## config.mk

```make
export PLATFORM = asap7
export DESIGN_NAME = imem_loader
export DESIGN_NICKNAME = d
export VERILOG_FILES = /design/src/rtl/imem_pkg.sv /design/src/rtl/byte_assembler.sv /design/src/rtl/imem_loader.sv
export SDC_FILE = /design/constraint.sdc
export NUM_CORES = 1
export LEC_CHECK = 0
export BUFFER_PORTS_ARGS = -buffer_cell BUFx2_ASAP7_75t_R
export CORE_MARGIN = 0.75
export CORE_UTILIZATION = 50
export CORNER = WC
export DETAILED_ROUTE_END_ITERATION = 8
export PLACE_DENSITY = 0.69
export SYNTH_ARGS = -nofsm -noshare
export SYNTH_HDL_FRONTEND = slang
export SYNTH_SLANG_ARGS = --single-unit
```

## constraint.sdc

```tcl
# times in ps, capacitances in fF
create_clock -name clk -period 600 [get_ports clk]
set_clock_uncertainty 20 [all_clocks]
set_input_delay 120 -clock clk [delete_from_list [all_inputs] [get_ports clk]]
set_output_delay 120 -clock clk [all_outputs]
set_load 2 [all_outputs]
```

## src/rtl/imem_pkg.sv

```systemverilog
// Shared constants, FSM state type and count check for the instruction-memory loader.
package imem_pkg;

    localparam int DEPTH          = 8;
    localparam int ADDR_W         = 4;
    localparam int DATA_W         = 32;
    localparam int BYTES_PER_WORD = 4;

    localparam int PTR_W = $clog2(DEPTH);
    localparam int CNT_W = ADDR_W + 1;
    localparam int IDX_W = $clog2(BYTES_PER_WORD);

    localparam logic [DATA_W-1:0] NOP_WORD = 32'h0;

    typedef enum logic [1:0] {
        IDLE,
        LOADING,
        READY
    } state_e;

    // A session must load between one word and the full memory.
    function automatic logic count_legal(input logic [CNT_W-1:0] cnt);
        return (cnt != '0) && (cnt <= CNT_W'(DEPTH));
    endfunction

endpackage

```

## src/rtl/byte_assembler.sv

```systemverilog
// Collects little-endian program bytes into a word; flags the word on its last byte.
module byte_assembler
    import imem_pkg::*;
(
    input  logic              clk,
    input  logic              rst_n,
    input  logic              clear_i,
    input  logic              byte_en_i,
    input  logic [7:0]        byte_i,
    output logic [DATA_W-1:0] word_o,
    output logic              word_valid_o
);

    localparam logic [IDX_W-1:0] LAST_IDX = IDX_W'(BYTES_PER_WORD - 1);

    logic [IDX_W-1:0]  byte_idx_q, byte_idx_d;
    logic [DATA_W-9:0] low_bytes_q, low_bytes_d;

    always_comb begin
        // NOTE: defaults first on every combinational output, so no path can infer a latch.
        byte_idx_d  = byte_idx_q;
        low_bytes_d = low_bytes_q;
        if (clear_i) begin
            byte_idx_d  = '0;
            low_bytes_d = '0;
        end else if (byte_en_i) begin
            if (byte_idx_q != LAST_IDX) begin
                low_bytes_d[8*byte_idx_q +: 8] = byte_i;
            end
            byte_idx_d = byte_idx_q + IDX_W'(1);
        end
    end

    always_ff @(posedge clk or negedge rst_n) begin
        if (!rst_n) begin
            byte_idx_q  <= '0;
            low_bytes_q <= '0;
        end else begin
            byte_idx_q  <= byte_idx_d;
            low_bytes_q <= low_bytes_d;
        end
    end

    // The top byte bypasses the register so the word is written on the edge that accepts it.
    assign word_o       = {byte_i, low_bytes_q};
    assign word_valid_o = byte_en_i && !clear_i && (byte_idx_q == LAST_IDX);

endmodule

```

## src/rtl/imem_loader.sv

```systemverilog
// Instruction memory: byte-serial program load session, then one-cycle fetch reads.
module imem_loader
    import imem_pkg::*;
(
    input  logic              clk,
    input  logic              rst_n,
    input  logic              load_start,
    input  logic [ADDR_W:0]   word_count,
    input  logic              byte_valid,
    input  logic [7:0]        byte_data,
    output logic              byte_ready,
    output logic              load_done,
    output logic              load_err,
    input  logic              fetch_req,
    input  logic [ADDR_W-1:0] fetch_addr,
    output logic              fetch_valid,
    output logic [DATA_W-1:0] fetch_data,
    output logic              fetch_err
);

    state_e             state_q, state_d;
    logic [CNT_W-1:0]   count_q, count_d;
    logic [CNT_W-1:0]   loaded_cnt_q, loaded_cnt_d;
    logic [PTR_W-1:0]   wr_ptr_q, wr_ptr_d;
    logic               load_err_q, load_err_d;
    logic [DATA_W-1:0]  mem_q [DEPTH];

    logic               fetch_valid_q;
    logic [DATA_W-1:0]  fetch_data_q;
    logic               fetch_err_q;

    logic               asm_clear;
    logic               byte_accept;
    logic [DATA_W-1:0]  asm_word;
    logic               asm_word_valid;
    logic               mem_we;
    logic               fetch_hit;

    // A restarting load_start blocks byte acceptance for that cycle.
    assign byte_ready  = (state_q == LOADING) && !load_start;
    assign load_done   = (state_q == READY);
    assign load_err    = load_err_q;
    assign byte_accept = byte_valid && byte_ready;

    byte_assembler u_byte_assembler (
        .clk          (clk),
        .rst_n        (rst_n),
        .clear_i      (asm_clear),
        .byte_en_i    (byte_accept),
        .byte_i       (byte_data),
        .word_o       (asm_word),
        .word_valid_o (asm_word_valid)
    );

    always_comb begin
        state_d      = state_q;
        count_d      = count_q;
        wr_ptr_d     = wr_ptr_q;
        loaded_cnt_d = loaded_cnt_q;
        load_err_d   = 1'b0;
        asm_clear    = 1'b0;
        mem_we       = 1'b0;

        if (load_start) begin
            asm_clear = 1'b1;
            if (count_legal(word_count)) begin
                state_d      = LOADING;
                count_d      = word_count;
                wr_ptr_d     = '0;
                loaded_cnt_d = '0;
            end else begin
                load_err_d = 1'b1;
                if (state_q == LOADING) begin
                    state_d = IDLE;
                end
            end
        end else if ((state_q == LOADING) && asm_word_valid) begin
            mem_we   = 1'b1;
            wr_ptr_d = wr_ptr_q + PTR_W'(1);
            if (CNT_W'(wr_ptr_q) + CNT_W'(1) == count_q) begin
                state_d      = READY;
                loaded_cnt_d = count_q;
            end
        end
    end

    always_ff @(posedge clk or negedge rst_n) begin
        // NOTE: sequential state uses non-blocking assignments so every register sees pre-edge values.
        if (!rst_n) begin
            state_q      <= IDLE;
            count_q      <= '0;
            loaded_cnt_q <= '0;
            wr_ptr_q     <= '0;
            load_err_q   <= 1'b0;
        end else begin
            state_q      <= state_d;
            count_q      <= count_d;
            loaded_cnt_q <= loaded_cnt_d;
            wr_ptr_q     <= wr_ptr_d;
            load_err_q   <= load_err_d;
        end
    end

    always_ff @(posedge clk or negedge rst_n) begin
        // NOTE: the array is cleared on reset because stale words must never be fetchable; this rules out a RAM macro.
        if (!rst_n) begin
            for (int i = 0; i < DEPTH; i++) begin
                mem_q[i] <= NOP_WORD;
            end
        end else if (mem_we) begin
            mem_q[wr_ptr_q] <= asm_word;
        end
    end

    // Reads see pre-edge state, so a fetch alongside the final write still reports an error.
    assign fetch_hit = (state_q == READY) && (CNT_W'(fetch_addr) < loaded_cnt_q);

    always_ff @(posedge clk or negedge rst_n) begin
        if (!rst_n) begin
            fetch_valid_q <= 1'b0;
            fetch_data_q  <= NOP_WORD;
            fetch_err_q   <= 1'b0;
        end else begin
            fetch_valid_q <= fetch_req;
            if (fetch_req) begin
                fetch_data_q <= fetch_hit ? mem_q[fetch_addr[PTR_W-1:0]] : NOP_WORD;
                fetch_err_q  <= !fetch_hit;
            end
        end
    end

    assign fetch_valid = fetch_valid_q;
    assign fetch_data  = fetch_data_q;
    assign fetch_err   = fetch_err_q;

endmodule

```

==> impl_metrics.toml, run 1 <==
[flow_run]
timing.max_cap.violations = 0

[timing]
tns_ps = 0
setup_viol = 0
max_freq_ghz = 1.87
hold_ws_ps = 7.80
min_period_ps = 536
grt_setup_unrepaired = "false"
finalHoldViolCount = 0
maxSlewHeadroom = 0.203
tightestPinTransition_ps = 255
period_share = 0.893
final_max_slew_viol_count = 0

[route]
routed-via-count = 16500
wl_per_cell_um = 2.36
remaining_drc_errors = 0
dr.pass1.iters = 4
via_per_inst = 7.58
antenna_left = 0
drt_iter0_drc = 400
drt_wl_total_um = 5150

[synth]
yosysTopAreaCell = "DFFASRHQNx1"
synth_area_leaders = "DFFASRHQNx1, NAND2x1, OA211x2"
synth_commonest_cells = "DFFASRHQNx1, NAND2x1, INVx1, BUFx2, OA211x2"
ys_ff_latch = 332
yosysMostFrequentCell = "DFFASRHQNx1"
synth_cells = 1720
async_flop_share = 1.00
avgSynthCellArea_um2 = 0.145
ys_seq_area_frac = 0.503
yosys_most_used_dff = "DFFASRHQNx1"
synth_top_area_share = 0.503
ys_warn_count = 1
synth_area_um2 = 250
synth_cell_types = 34

[pwr]
max-vdd-ir-drop_uv = 1970
seqPwrFrac = 0.426
combPwrFrac = 0.105
cell_internal_pwr_uw = 597
power_frac_clock = 0.468
power_switching_uw = 242
p_per_area_nw_per_um2 = 3080
switching_share = 0.287
p_leak_nw = 2920

[outcome]
outcome = "complete, no violations"

[cts]
numClockSinks = 332
cts_tree = "done"
clk_latency_ps = 131
root_buffer = "BUFx8"
cts_buffers = 20
clockBufferDepth = 3
htree_levels = 1
clkSlewWorstSetupHoldPaths_ps = 23
cts_resized = 0

[critical_path]
endpoint_kind = "register"
reg2reg_depth = 6
path_class = "reg -> reg"
ff2ff_setup_slack_ps = 64
reg2reg_to = "mem_q[147]"
worstPathArrival_ps = 606
critPathLaunchType = "register"
r2r_start = "state_q[1]"
worstPathMaxFanout = 40
critPathRequiredTime_ps = 670

[global_routing]
grt_pass1_vias = 14700
m4_usage = 0.0197
overflow = 0
grt_max_degree = 59
grt_use_m3 = 0.232
grtUsagem2 = 0.273
track_usage = 0.110
top_usage_layer = "M2"
grt_pass1_wl_um = 7980

[final_layout]
layout-drive-gt1-share = 0.276
areaGrowthSynthToFinish_pct = 9.26
final_nets = 2025
final_cells = 2181
diodes = 0

[worst_hold_path]
hp-class = "in -> async"

[floorplanning]
fp-row-count = 82
die_w_um = 23.9
start_util = 0.505
die_h_um = 23.9
core_um2 = 495
die_area_um2 = 570
io_pins = 59

[placement]
portBuffers = 58
dp.cells = 2142
hpwl_um = 3140
gp_congestion = 0.558
-- cell type report --
type | count | area (um2)
fill | 2547 | 222
sequential | 332 | 126
multi-input combinational | 1030 | 103
tie | 332 | 14.5
timing repair buffer | 107 | 9.37
inverter | 180 | 7.92
clock buffer | 31 | 7.86
tap | 164 | 4.78
clock inverter | 5 | 0.379
-- cells by family (layout without fill, tap and decap cells) --
logic type,Yosys count,in the layout,share of synthesized area
xor+xnor,2,2,0.00128
compound gates,468,468,0.210
flops,332,332,0.503
other cells,1,332,0.000175
simple gates,560,560,0.199
buf+inv,357,323,0.0865
-- how the worst max path moves through the flow --
stage,from,to,depth (start not counted),slack [ps]
floorplan,load_start,mem_q[36],7,99
global placement,load_start,mem_q[125],7,53
detailed placement,load_start,mem_q[127],7,44
CTS,state_q[1],mem_q[136],6,72
global route,state_q[1],mem_q[136],6,53
finish,state_q[1],mem_q[147],6,64
-- cells in the final DEF, fill, tap and decap left out, types with 13 or more instances in the layout --
master	Yosys	routed
AND2x2	135	135
AO21x1	57	56
AOI21x1	99	99
BUFx16f	0	18
BUFx2	153	80
BUFx6f	2	13
DFFASRHQNx1	332	332
INVx1	179	177
NAND2x1	304	304
NOR2x1	20	20
OA211x2	152	152
OA21x2	115	115
OAI22x1	36	36
OR3x1	73	73
TIEHIx1	1	332
-- power by group through the flow --
stage	combinational, mW	clock (mW)	sequential, mW
finish	0.0886	0.394	0.359
floorplan	0.0707	0	0.364
global placement	0.0872	0	0.367
global route	0.0938	0.412	0.359
detailed placement	0.0877	0	0.367
CTS	0.0882	0.397	0.359
-- repair_timing --
| action | 4_1_cts | 5_1_grt |
|---|---|---|
| setup buffers | 0 | 0 |
| endpoints found under the hold margin | 51 | 0 |
| hold buffers | 3 | 0 |
-- metrics by stage --
| step | power, mW | utilization | instance area (um2) | setup slack, ps |
|---|---|---|---|---|
| 6_report | 0.841 | 0.552 | 273 | 64.1 |
| 5_1_grt | 0.865 | 0.552 | 273 | 52.9 |
| 4_1_cts | 0.844 | 0.552 | 273 | 72.0 |
| 3_5_place_dp | 0.455 | 0.535 | 265 | 43.9 |
| 3_3_place_gp | 0.454 | 0.535 | 265 | 52.9 |
| 2_1_floorplan | 0.435 | - | 265 | 99.3 |
-- per-layer routing --
layer	routed length (um)	up-vias
M1	-	5842
M2	1940	9632
M3	2620	994
M4	528	73
M5	66	0
M6	0	0
M7	0	-
-- sequential cells by signal (all words and copies together) (netlist names), 2 cells and up --
register	cells
mem_q	256
fetch_data	32
u_byte_assembler.low_bytes_q	24
count_q	5
loaded_cnt_q	5
wr_ptr_q	3
state_q	2
u_byte_assembler.byte_idx_q	2
-- worst max-delay path: stages, from the launching register on --
cell,delay (ps)
DFFASRHQNx1,116
INVx1,40
OR5x1,96
OR5x1,85
BUFx6f,61
AND2x2,52
AOI21x1,18
(Power assumes the default switching activity.)
==> inputs of run 2 (changes only) <==
--- a/config.mk
+++ b/config.mk
@@ -5,7 +5,7 @@
 export SDC_FILE = /design/constraint.sdc
 export NUM_CORES = 1
 export LEC_CHECK = 0
-export BUFFER_PORTS_ARGS = -buffer_cell BUFx2_ASAP7_75t_R
+export BUFFER_PORTS_ARGS = -buffer_cell BUFx4_ASAP7_75t_R
 export CORE_MARGIN = 0.75
 export CORE_UTILIZATION = 50
 export CORNER = WC
==> impl_metrics.toml, run 2 (synthesis gave the netlist of run 1 again) <==
[floorplanning]
io_pins = 59
start_util = 0.505
die_area_um2 = 570
die_h_um = 23.9
core_um2 = 495
fp-row-count = 82
die_w_um = 23.9

[pwr]
max-vdd-ir-drop_uv = 1930
switching_share = 0.285
cell_internal_pwr_uw = 600
p_per_area_nw_per_um2 = 3070
p_leak_nw = 3000
seqPwrFrac = 0.425
combPwrFrac = 0.106
power_switching_uw = 241
power_frac_clock = 0.469

[placement]
gp_congestion = 0.575
portBuffers = 58
hpwl_um = 3070
dp.cells = 2138
postPlaceCellArea_um2 = 266

[critical_path]
critPathRequiredTime_ps = 668
endpoint_kind = "register"
worstPathMaxFanout = 40
worstPathArrival_ps = 600
path_class = "reg -> reg"
critPathLaunchType = "register"

[timing]
finalHoldViolCount = 0
min_period_ps = 532
max_freq_ghz = 1.88
period_share = 0.887
setup_viol = 0
tightestPinTransition_ps = 246
final_max_slew_viol_count = 0
maxSlewHeadroom = 0.231
tns_ps = 0
grt_setup_unrepaired = "false"

[cts]
root_buffer = "BUFx8"
cts_tree = "done"
cts_resized = 0
numClockSinks = 332
cts_buffers = 20
clk_latency_ps = 131
clkSlewWorstSetupHoldPaths_ps = 24
htree_levels = 1
clockBufferDepth = 3

[route]
via_per_inst = 7.55
wl_m3_um = 2510
antenna_left = 0
routed-via-count = 16400
remaining_drc_errors = 0
dr.pass1.iters = 4
dr_wl_m4_um = 482
drt_wl_total_um = 5030
wl_per_cell_um = 2.31
wl_m2_um = 1960
drt_iter0_drc = 480

[final_layout]
fillCellCount = 2597
layout-drive-gt1-share = 0.274
largest_reg_flops = 256
multi_input_area_um2 = 103
final_nets = 2021
diodes = 0
layout_common_cells = "DFFASRHQNx1, TIEHIx1, NAND2x1"
areaGrowthSynthToFinish_pct = 9.83
regArea_um2 = 126
top_register = "mem_q"
final_cell_area_um2 = 275
final_cells = 2175

[worst_hold_path]
hp-class = "in -> reg"

[outcome]
outcome = "complete, no violations"

[global_routing]
grt_pass1_vias = 14600
track_usage = 0.107
grt_pass1_wl_um = 7840
grt_max_degree = 88
overflow = 0

[flow_run]
timing.max_cap.violations = 0
==> run 2: what timing repair did <==
action	4_1_cts	5_1_grt
setup buffers	0	0
endpoints found under the hold margin	69	0
hold buffers	3	0
==> run 2: cell type report <==
class / instances / area share
Clock inverter: 3 / 0.00180
Sequential cell: 332 / 0.458
Inverter: 180 / 0.0288
Tap cell: 164 / 0.0174
Tie cell: 332 / 0.0529
Timing Repair Buffer: 103 / 0.0386
Clock buffer: 31 / 0.0289
Multi-Input combinational cell: 1030 / 0.374
==> run 2: final timing paths <==
kind / from / end / slack, ps / cells past startpoint
min in group asynchronous: rst_n / mem_q[74] / 18 / 3
setup / recovery: state_q[1] / mem_q[138] / 68 / 6
max in group asynchronous: rst_n / fetch_data[16] / 310 / 4
setup reg to reg: state_q[1] / mem_q[138] / 68 / 6
hold / removal: fetch_req / fetch_data[31] / 9 / 2
hold reg to reg: fetch_data[11] / fetch_data[11] / 62 / 1
==> run 2: metal layers <==
metal | global-route usage | up-vias | share of wire
M7 | 0 | - | 0
M6 | 0 | 0 | 0
M5 | 0.0129 | 0 | 0.014
M4 | 0.0131 | 59 | 0.096
M3 | 0.224 | 953 | 0.50
M2 | 0.276 | 9575 | 0.39
M1 | - | 5832 | -
==> run 2: metrics by stage <==
| step | util | power, mW | setup slack, ps | hold slack, ps |
|---|---|---|---|---|
| finish | 0.555 | 0.843 | 67.9 | 8.71 |
| global route | 0.555 | 0.868 | 54.4 | 1.17 |
| global placement | 0.538 | 0.455 | 52.7 | 62.5 |
| CTS | 0.555 | 0.847 | 76.9 | 1.24 |
| floorplan | - | 0.435 | 99.3 | 59.7 |
| detailed placement | 0.538 | 0.455 | 49.2 | 62.5 |
==> run 2: power groups by stage <==
stage                     combinational, mW  clock [mW]  sequential (mW)
final                                0.0891       0.396            0.359
after global routing                 0.0945       0.414            0.359
after CTS                            0.0887       0.400            0.359
after detailed placement             0.0881           0            0.367
after global placement               0.0879           0            0.367
after floorplan                      0.0707           0            0.364
==> run 2: worst max-delay path: stages, from the launching register on <==
cell	delay (ps)
DFFASRHQNx1	115
INVx1	41
OR5x1	93
OR5x1	85
BUFx6f	55
AND2x2	51
AOI21x1	18
==> inputs of run 3 (changes only) <==
--- a/config.mk
+++ b/config.mk
@@ -5,11 +5,13 @@
 export SDC_FILE = /design/constraint.sdc
 export NUM_CORES = 1
 export LEC_CHECK = 0
+export ABC_AREA = 1
 export BUFFER_PORTS_ARGS = -buffer_cell BUFx4_ASAP7_75t_R
 export CORE_MARGIN = 0.75
 export CORE_UTILIZATION = 50
 export CORNER = WC
 export DETAILED_ROUTE_END_ITERATION = 8
+export GPL_TIMING_DRIVEN = 0
 export PLACE_DENSITY = 0.69
 export SYNTH_ARGS = -nofsm -noshare
 export SYNTH_HDL_FRONTEND = slang
==> impl_metrics.toml, run 3 <==
[floorplanning]
start_util = 0.504
fp-row-count = 82
die_h_um = 23.8
die_area_um2 = 566
io_pins = 59
die_w_um = 23.8
core_um2 = 493

[route]
dr.pass1.iters = 4
wl_m2_um = 2190
wl_m3_um = 3100
dr_wl_m4_um = 679
antenna_left = 0
wl_per_cell_um = 2.65
drt_iter0_drc = 423
drt_wl_total_um = 6050
remaining_drc_errors = 0
via_per_inst = 7.69
routed-via-count = 17600

[final_layout]
mostFrequentLayoutCell = "AO21x1"
areaGrowthSynthToFinish_pct = 14.3
layout-drive-gt1-share = 0.150
top_register = "mem_q"
regArea_um2 = 126
fillCellCount = 2566
layout_common_cells = "AO21x1, DFFASRHQNx1, TIEHIx1"
diodes = 0
final_nets = 2130
multi_input_area_um2 = 104
final_cell_area_um2 = 284
largest_reg_flops = 256

[cts]
clkSlewWorstSetupHoldPaths_ps = 22
clockBufferDepth = 3
cts_tree = "done"
clk_latency_ps = 135
numClockSinks = 332
cts_resized = 0
root_buffer = "BUFx8"
htree_levels = 1
holdBufCountCts = 4
cts_buffers = 20
post-cts-setup-buffers = 0

[pwr]
combPwrFrac = 0.147
power_switching_uw = 279
p_per_area_nw_per_um2 = 3390
switching_share = 0.290
power_frac_clock = 0.419
p_total_uw = 961
seqPwrFrac = 0.434
max-vdd-ir-drop_uv = 1810
p_leak_nw = 2970
cell_internal_pwr_uw = 679

[synth]
synth_area_leaders = "DFFASRHQNx1, AO21x1, OAI21x1"
synth_cells = 1691
avgSynthCellArea_um2 = 0.147
ys_ff_latch = 332
async_flop_share = 1.00
synth_commonest_cells = "AO21x1, DFFASRHQNx1, OAI21x1, NAND2x1, INVx1"
synth_cell_types = 29
yosys_most_used_dff = "DFFASRHQNx1"
ys_seq_area_frac = 0.507
yosysTopAreaCell = "DFFASRHQNx1"
synth_area_um2 = 248
yosysMostFrequentCell = "AO21x1"
ys_warn_count = 1
synth_top_area_share = 0.507

[global_routing]
grt_pass1_wl_um = 9120
grt_max_degree = 95
track_usage = 0.130
grt_pass1_vias = 15600
overflow = 0

[critical_path]
r2r_start = "state_q[1]"
worstPathMaxFanout = 10
critPathRequiredTime_ps = 674
ff2ff_setup_slack_ps = 54
reg2reg_depth = 9
path_class = "reg -> reg"
worstPathArrival_ps = 620
reg2reg_to = "mem_q[113]"
critPathLaunchType = "register"
endpoint_kind = "register"

[worst_hold_path]
hold_depth = 2
hp-class = "in -> reg"
min_from = "fetch_req"
hold_path_end = "fetch_valid"

[timing]
tns_ps = 0
tightestPinTransition_ps = 210
min_period_ps = 546
finalHoldViolCount = 0
maxSlewHeadroom = 0.342
grt_setup_unrepaired = "false"
period_share = 0.910
max_freq_ghz = 1.83
final_max_slew_viol_count = 0
setup_viol = 0

[placement]
postPlaceCellArea_um2 = 275
hpwl_um = 4400
gp_congestion = 0.588
portBuffers = 57

[outcome]
outcome = "complete, no violations"

[flow_run]
timing.max_cap.violations = 0
==> run 3: changes by cell type in the layout (fill, tap and decap cells not counted), sizes merged, moves of 66 or more <==
cell / change
AND2: -94
OAI21: +235
OR3: -66
BUF: +93
OA21: -80
AO21: +303
OA211: -152
AOI21: -92
NAND2: -96
==> run 3: cell families (layout without fill, tap and decap cells) <==
group | Yosys count | after routing | share of synthesized area
compound gates | 667 | 667 | 0.271
xor+xnor | 3 | 3 | 0.00194
buf+inv | 288 | 388 | 0.0725
flops | 332 | 332 | 0.507
other cells | 1 | 332 | 0.000176
simple gates | 400 | 400 | 0.148
==> run 3: through the flow <==
stage	instances	hold WS (ps)	util	setup WS, ps
finish	2286	12.4	0.576	53.8
global route	2286	7.45	0.576	37.3
CTS	2286	7.86	0.576	55.7
detailed placement	2246	60.8	0.558	-5.97
global placement	2243	60.0	0.555	-121
floorplan	2022	57.6	-	113
==> run 3: cell type report <==
cell class | instances | area share
plain buffers | 131 | 0.0390
clock buffers | 32 | 0.0280
inverters | 157 | 0.0245
clock inverters | 4 | 0.00226
well taps | 164 | 0.0168
tie cells | 332 | 0.0512
repair buffers | 64 | 0.0267
multi-input cells | 1070 | 0.368
flip-flops and latches | 332 | 0.443
==> run 3: per-layer routing <==
metal | track usage | vias to the layer above | share of wire
M1 | - | 6143 | -
M2 | 0.322 | 10100 | 0.36
M3 | 0.277 | 1297 | 0.51
M4 | 0.0197 | 94 | 0.11
M5 | 0.0146 | 0 | 0.014
M6 | 0 | 0 | 0
M7 | 0 | - | 0
==> run 3: critical path: stages (launching register included) <==
cell and delay [ps]:
DFFASRHQNx1 118, INVx2 25, NOR2x1 32, AND3x4 56
NAND2x2 47, OR3x1 37, BUFx3 50, BUFx4f 60
NAND2x1 27, OAI21x1 16
==> run 3: worst max path at each step <==
stage	cells after the start	start	end
after global placement	1	rst_n	fetch_data[8]
after CTS	9	state_q[1]	mem_q[50]
after global routing	9	state_q[1]	mem_q[48]
after detailed placement	9	fetch_addr[1]	fetch_data[28]
final	9	state_q[1]	mem_q[113]
after floorplan	10	load_start	mem_q[23]
==> run 3: power by group through the flow <==
| stage | clock network [mW] | logic (mW) | registers (mW) |
|---|---|---|---|
| 3_3_place_gp | 0 | 0.136 | 0.430 |
| 6_report | 0.403 | 0.141 | 0.418 |
| 4_1_cts | 0.404 | 0.140 | 0.418 |
| 5_1_grt | 0.419 | 0.148 | 0.418 |
| 2_1_floorplan | 0 | 0.0983 | 0.425 |
| 3_5_place_dp | 0 | 0.140 | 0.426 |
